**config.mk**
```make
export PLATFORM = ihp-sg13g2
export DESIGN_NAME = piso32_tx
export DESIGN_NICKNAME = d
export VERILOG_FILES = /design/src/rtl/piso32_tx_pkg.sv /design/src/rtl/piso32_tx.sv
export SDC_FILE = /design/constraint.sdc
export NUM_CORES = 1
export LEC_CHECK = 0
export ABC_AREA = 1
export BUFFER_PORTS_ARGS = -buffer_cell sg13g2_buf_2
export CORE_MARGIN = 24
export CORE_UTILIZATION = 40
export DETAILED_ROUTE_END_ITERATION = 16
export GPL_ROUTABILITY_DRIVEN = 0
export PLACE_DENSITY = 0.71
export SYNTH_ARGS = -nofsm -noshare
export SYNTH_HDL_FRONTEND = slang
export SYNTH_SLANG_ARGS = --single-unit
```
**constraint.sdc**
```tcl
create_clock -name CLK -period 2.23 [get_ports CLK]
set_clock_uncertainty 0.1 [all_clocks]
set_input_delay 0.1115 -clock CLK [delete_from_list [all_inputs] [get_ports CLK]]
set_output_delay 0.1115 -clock CLK [all_outputs]
set_load 0.1 [all_outputs]
```
**src/rtl/piso32_tx_pkg.sv**
```systemverilog
// Serial-link package: state encoding and default word length shared by
// the serial transmitter and its serial-in receiver.
package piso32_tx_pkg;

   // Default word length for both ends of the link
   localparam int unsigned LINK_WIDTH = 32;

   // Transmitter FSM states
   typedef enum logic [1:0] {
      ST_IDLE  = 2'd0,
      ST_SHIFT = 2'd1,
      ST_FIN   = 2'd2
   } link_state_t;

endpackage

```
**src/rtl/piso32_tx.sv**
```systemverilog
// Parallel-in, serial-out transmitter. Accepts a word on LOAD/READY and
// sends it MSB first, one bit per CLK, qualified by SHIFT_EN. Every output
// comes from registered state, so no input reaches an output combinationally.
module piso32_tx
   import piso32_tx_pkg::*;
#(
   parameter int unsigned WIDTH = LINK_WIDTH
) (
   input  logic             CLK,
   input  logic             RESET,
   input  logic [WIDTH-1:0] DATA_IN,
   input  logic             LOAD,
   output logic             READY,
   input  logic             ABORT,
   output logic             D_OUT,
   output logic             SHIFT_EN,
   output logic             BUSY,
   output logic             DONE
);

   localparam int unsigned CNT_W = $clog2(WIDTH);

   link_state_t      state_q, state_d;
   logic [WIDTH-1:0] shreg_q, shreg_d;
   logic [CNT_W-1:0] cnt_q, cnt_d;

   // State, shift register and bit counter; async active-high reset
   always_ff @(posedge CLK or posedge RESET) begin
      if (RESET) begin
         state_q <= ST_IDLE;
         shreg_q <= '0;
         cnt_q   <= '0;
      end else begin
         state_q <= state_d;
         shreg_q <= shreg_d;
         cnt_q   <= cnt_d;
      end
   end

   // Next-state logic: load, shift/count, abort and frame completion
   always_comb begin
      state_d = state_q;
      shreg_d = shreg_q;
      cnt_d   = cnt_q;
      unique case (state_q)
         ST_IDLE: begin
            // ABORT alongside LOAD refuses the word
            if (LOAD && !ABORT) begin
               shreg_d = DATA_IN;
               cnt_d   = CNT_W'(WIDTH - 1);
               state_d = ST_SHIFT;
            end
         end
         ST_SHIFT: begin
            if (ABORT) begin
               // Abort wins even on the last bit: no FIN, no DONE
               shreg_d = '0;
               cnt_d   = '0;
               state_d = ST_IDLE;
            end else begin
               shreg_d = shreg_q << 1;
               if (cnt_q == '0) begin
                  // Hold the counter at zero rather than wrapping
                  state_d = ST_FIN;
               end else begin
                  cnt_d = cnt_q - CNT_W'(1);
               end
            end
         end
         ST_FIN: begin
            state_d = ST_IDLE;
         end
         default: begin
            state_d = ST_IDLE;
            shreg_d = '0;
            cnt_d   = '0;
         end
      endcase
   end

   // Outputs decoded from registered state only
   always_comb begin
      READY    = (state_q == ST_IDLE);
      BUSY     = (state_q == ST_SHIFT);
      SHIFT_EN = (state_q == ST_SHIFT);
      DONE     = (state_q == ST_FIN);
      D_OUT    = (state_q == ST_SHIFT) && shreg_q[WIDTH-1];
   end

endmodule

```
* Word level (Yosys, flattened, before mapping)
Index checks and enable logic that the tools add are counted.
** Word-level totals
- Register bits :: 39
- Output and inout bits :: 5
- Logic and storage cells :: 29
** Operators by class
- $add $sub $neg :: 1
- Eq/ne operators :: 5
- Mux-type cells :: 11
- Bitwise operators :: 1
- Reductions and logical operators :: 8
** Operators with widths (count)
- 32-bit case mux with 3 select lines :: 1
- 32-bit two-way mux :: 2
- 5-bit two-way mux :: 3
- 5-bit case mux with 3 select lines :: 1
- 2-bit two-way mux :: 3
- 5-bit logical NOT :: 1
- 5-bit by 1-bit subtractor with 5-bit output (second input constant) :: 1
- 2-bit case mux with 2 select lines :: 1
- 2-bit AND reduction :: 2
- 3-bit by 2-bit inequality test with 1-bit output (second input constant) :: 1
- 3-bit inequality test (second input constant) :: 1
- 3-bit AND reduction :: 1
- 2-bit by 1-bit == test with 1-bit output (second input constant) :: 1
- 2-bit == test (second input constant) :: 1
- 1-bit logical AND :: 2
- 2-bit logical NOT :: 1
- 2-bit by 1-bit inequality test with 1-bit output (second input constant) :: 1
- 1-bit logical NOT :: 1
- 1-bit inverter :: 1

* Longest topological paths before layout
- Depth in word-level cells :: 4
- Mapped depth :: 9
- Gate-level depth less buffers :: 8

* Worst setup path after synthesis
No wires, ideal clock.
- Path type :: reg-to-reg
- Start point :: reg state_q[1]
- End point :: reg shreg_q[26]
- Library setup time :: 124 ps
- Arrival time :: 1346 ps
- Path slack :: 660 ps
- Stages on the path, launching flop included :: 8
- Path buffers :: 2
- Clock period less this slack :: 1570 ps
- Cell sequence :: dfrbpq_1 -> inv_1 -> nor2_1 -> nor2_2 -> buf_8 -> buf_8 -> nor2_2 -> a21oi_2
** Between the ends
- Longest elaborated chain between the ends :: 3
- Elaborated cells between the ends (all ways) :: 7
- Classes of those cells :: eq/ne: 3; mux: 1; bitwise: 1; reduce/logical: 2
** Ends and longest elaborated chain
- from (decl) :: line piso32_tx.sv:23 : link_state_t state_q, state_d;
- from (signal assigned) :: line piso32_tx.sv:34 : state_q <= state_d;
- 2-bit == test (*)
- named net DONE :: line piso32_tx.sv:18 : output logic DONE
- branches (longest 2 deep; another with 32-bit case mux with 3 select lines)
- to (signal assigned) :: line piso32_tx.sv:35 : shreg_q <= shreg_d;
- to (decl) :: line piso32_tx.sv:24 : logic [WIDTH-1:0] shreg_q, shreg_d;
Mark *: on every way through the listed nets, which the timed path passes.
A chain may end at the register's enable or synchronous reset.

* Final worst setup path
- Start point :: reg state_q[1]
- End point :: reg shreg_q[31]
** Between the ends
- Longest elaborated chain between the ends :: 3
- Elaborated cells between the ends (all ways) :: 7
- Classes of those cells :: eq/ne: 3; mux: 1; bitwise: 1; reduce/logical: 2
** Ends and longest elaborated chain
- 2-bit logical NOT or 2-bit == test (tied branches) :: line piso32_tx.sv:45 : unique case (state_q)
- 2-bit by 1-bit inequality test with 1-bit output (no source line) or 1-bit inverter (tied branches)
- 2-bit AND reduction (no source line)
Parallel ways exist; a longest one is shown, timed or not.

==> out/metrics.yaml <==
outcome:
  outcome: "complete, no violations"
cts:
  root_buffer: "buf_4"
  cts_tree: "built"
  hold_buffers: 4
  numCtsBuffers: 9
  clk_latency_ps: 220
  cts.sinks: 39
  htree_levels: 3
  cts_resized: 0
  clk_path_buf_depth: 2
  cts_setup_buffers: 0
  path_clk_slew_ps: 40
yosys:
  syn_nets: 240
  ys_ff_latch: 39
  ys_types: 21
  ys_seq_area_share_pct: 52.4
  netlist_instances: 204
  synth.avg_cell_area_um2: 17.9
  syn-cell-area_mm2: 0.00365
  yosysWarnings: 1
layout:
  layout_common_cells: "43 x buf_2, 39 x dfrbpq_1, 35 x nor2_2"
  drive_above_1_share_pct: 37.6
  syn2layout_area_growth_pct: 16.2
  layout_commonest_cell: "buf_2"
  fin_util_pct: 49.1
  nNetsFinal: 311
  antenna_cells: 0
route:
  wl_per_cell_um: 23.7
  vias: 1582
  viasPerCell: 5.77
  wl_um: 6500
  ant_nets: 0
  metal4_length_um: 49
  drt_iter0_markers: 77
  drc_errors: 0
  first_pass_iters: 4
  routed.top_layer: "Metal4"
  wl_metal2_um: 3550
  wl_metal3_um: 2900
die:
  die-width_um: 143
  coreArea_mm2: 0.00862
  dieArea_mm2: 0.0206
  well_tap_count: 0
  die_height_um: 143
  start_util_pct: 42.3
  io_pins: 41
  rows: 24
sta:
  finalSetupViolations: 0
  worstMarginPinSlew_ps: 235
  period_minus_slack_ps: 1460
  drv_fanout: 0
  drv_slew: 0
  hold_violations: 0
  rsz0062_at_grt: "false"
  fin_ws_ps: 773
  fin_tns_setup_ps: 0
  max_clock_freq_ghz: 0.687
  slew_headroom_pct: 90.6
  finalCritPeriodShare_pct: 65.3
worst_setup_path:
  path_max_fanout: 8
  slowest_stage: "buf_1"
  crit_buf_inv: 3
  cp-start-kind: "register"
  end_kind: "register"
  critPathRequiredTime_ps: 2230
  critPathArrivalTime_ps: 1460
  critical-path-max-stage-delay_ps: 260
  path_class: "reg -> reg"
  cp_cell_sequence: "nor2_2 > inv_4 > nor2_2 > nor2_2 > buf_1 > buf_1 > nor2_2 > a21oi_2"
  crit_family: "buffers and inverters"
  cpMostUsedCell: "nor2_2"
pwr:
  p_int_mw: 1.89
  p_leak_nw: 295
  ir_drop_uv: 5980
  p_sw_mw: 0.866
  power.share.clock_pct: 10.9
  swShare_pct: 31.4
  power.density_mw_per_mm2: 651
  p_comb_share_pct: 32.5
  seqPwrFrac_pct: 56.7
  power.total_mw: 2.76
grt:
  antenna_found_initial: 0
  grt_pass1_vias: 1701
  grt_max_degree: 9
  globalRouteTotalUtil_pct: 4.50
  grt_pass1_wl_um: 9950
  grt-ovfl-total: 0
placement:
  post-place-ws_ps: 773
  hpwl_um: 5030
  io_buffers: 40
run:
  maxCapViolCount: 0
hold_path:
  hp-class: "in -> reg"
==> worst paths after layout <==
kind / cells after the start / slack (ps) / start / endpoint
max: 8 / 770 / state_q[1] / shreg_q[31]
min reg2reg: 2 / 200 / shreg_q[17] / shreg_q[17]
max in group asynchronous: 5 / 1370 / RESET / cnt_q[0]
min in group asynchronous: 2 / 130 / RESET / shreg_q[26]
min: 3 / 10 / DATA_IN[9] / shreg_q[9]
max reg2reg: 8 / 770 / state_q[1] / shreg_q[31]
==> cells in the mapped netlist (all sizes together) <==
cell | count | area, um2
buf | 14 | 243
nor2 | 38 | 403
xnor2 | 1 | 14.5
a22oi | 31 | 336
dfrbpq | 39 | 1910
inv | 11 | 76.2
and2 | 1 | 9.07
nand2b | 1 | 14.5
o21ai | 6 | 54.4
nand3 | 3 | 27.2
nor2b | 2 | 18.1
nor3 | 1 | 16.3
a21oi | 31 | 336
nand2 | 25 | 185
==> stage by stage <==
| stage | cells | hold slack, ps | area [um2] |
|---|---|---|---|
| 2_1_floorplan | 204 | 116 | 3650 |
| 4_1_cts | 269 | 1.05 | 4150 |
| 3_3_place_gp | 255 | 188 | 3950 |
| 3_5_place_dp | 255 | 190 | 3950 |
| 5_1_grt | 274 | 2.52 | 4230 |
| 6_report | 274 | 13.7 | 4230 |
==> flip-flops by register name, summed over array words and instances (netlist names) <==
| signal | flops |
|---|---|
| state_q | 2 |
| shreg_q | 32 |
| cnt_q | 5 |
==> kinds of logic (layout without fill, tap and decap cells) <==
family / after synthesis / count (layout) / share of synthesized area, %
AO/OA/AOI/OAI: 68 / 68 / 19.9
buffers and inverters: 25 / 95 / 8.76
flip-flops: 39 / 39 / 52.4
AND/OR/NAND/NOR: 71 / 71 / 18.5
XOR/XNOR: 1 / 1 / 0.398
==> final cells by class <==
cell class	instances	area [um2]
sequential	39	1910
fill	526	4390
clock inverter	1	5.44
inverter	11	76.2
multi-input combinational	140	1420
clock buffer	9	131
timing repair buffer	74	697
==> power groups by stage <==
stage	clock network, mW	registers [mW]	logic [mW]
2_1_floorplan	0	1.54	0.811
3_3_place_gp	0	1.57	0.872
3_5_place_dp	0	1.58	0.884
4_1_cts	0.308	1.56	0.898
5_1_grt	0.338	1.59	0.994
6_report	0.300	1.56	0.895
==> worst reg2reg max path, stage by stage (launching register included) <==
cell      delay (ps)
dfrbpq_1         210
nor2_2           110
inv_4             60
nor2_2            50
nor2_2           180
buf_1            230
buf_1            260
nor2_2            70
a21oi_2           50
==> routing by layer <==
layer / track usage (%) / vias up
Metal1: - / 873
Metal2: 11.4 / 699
Metal3: 7.12 / 10
Metal4: 0 / 0
Metal5: 0 / -
No activity file was read; power rests on OpenSTA's default activity.
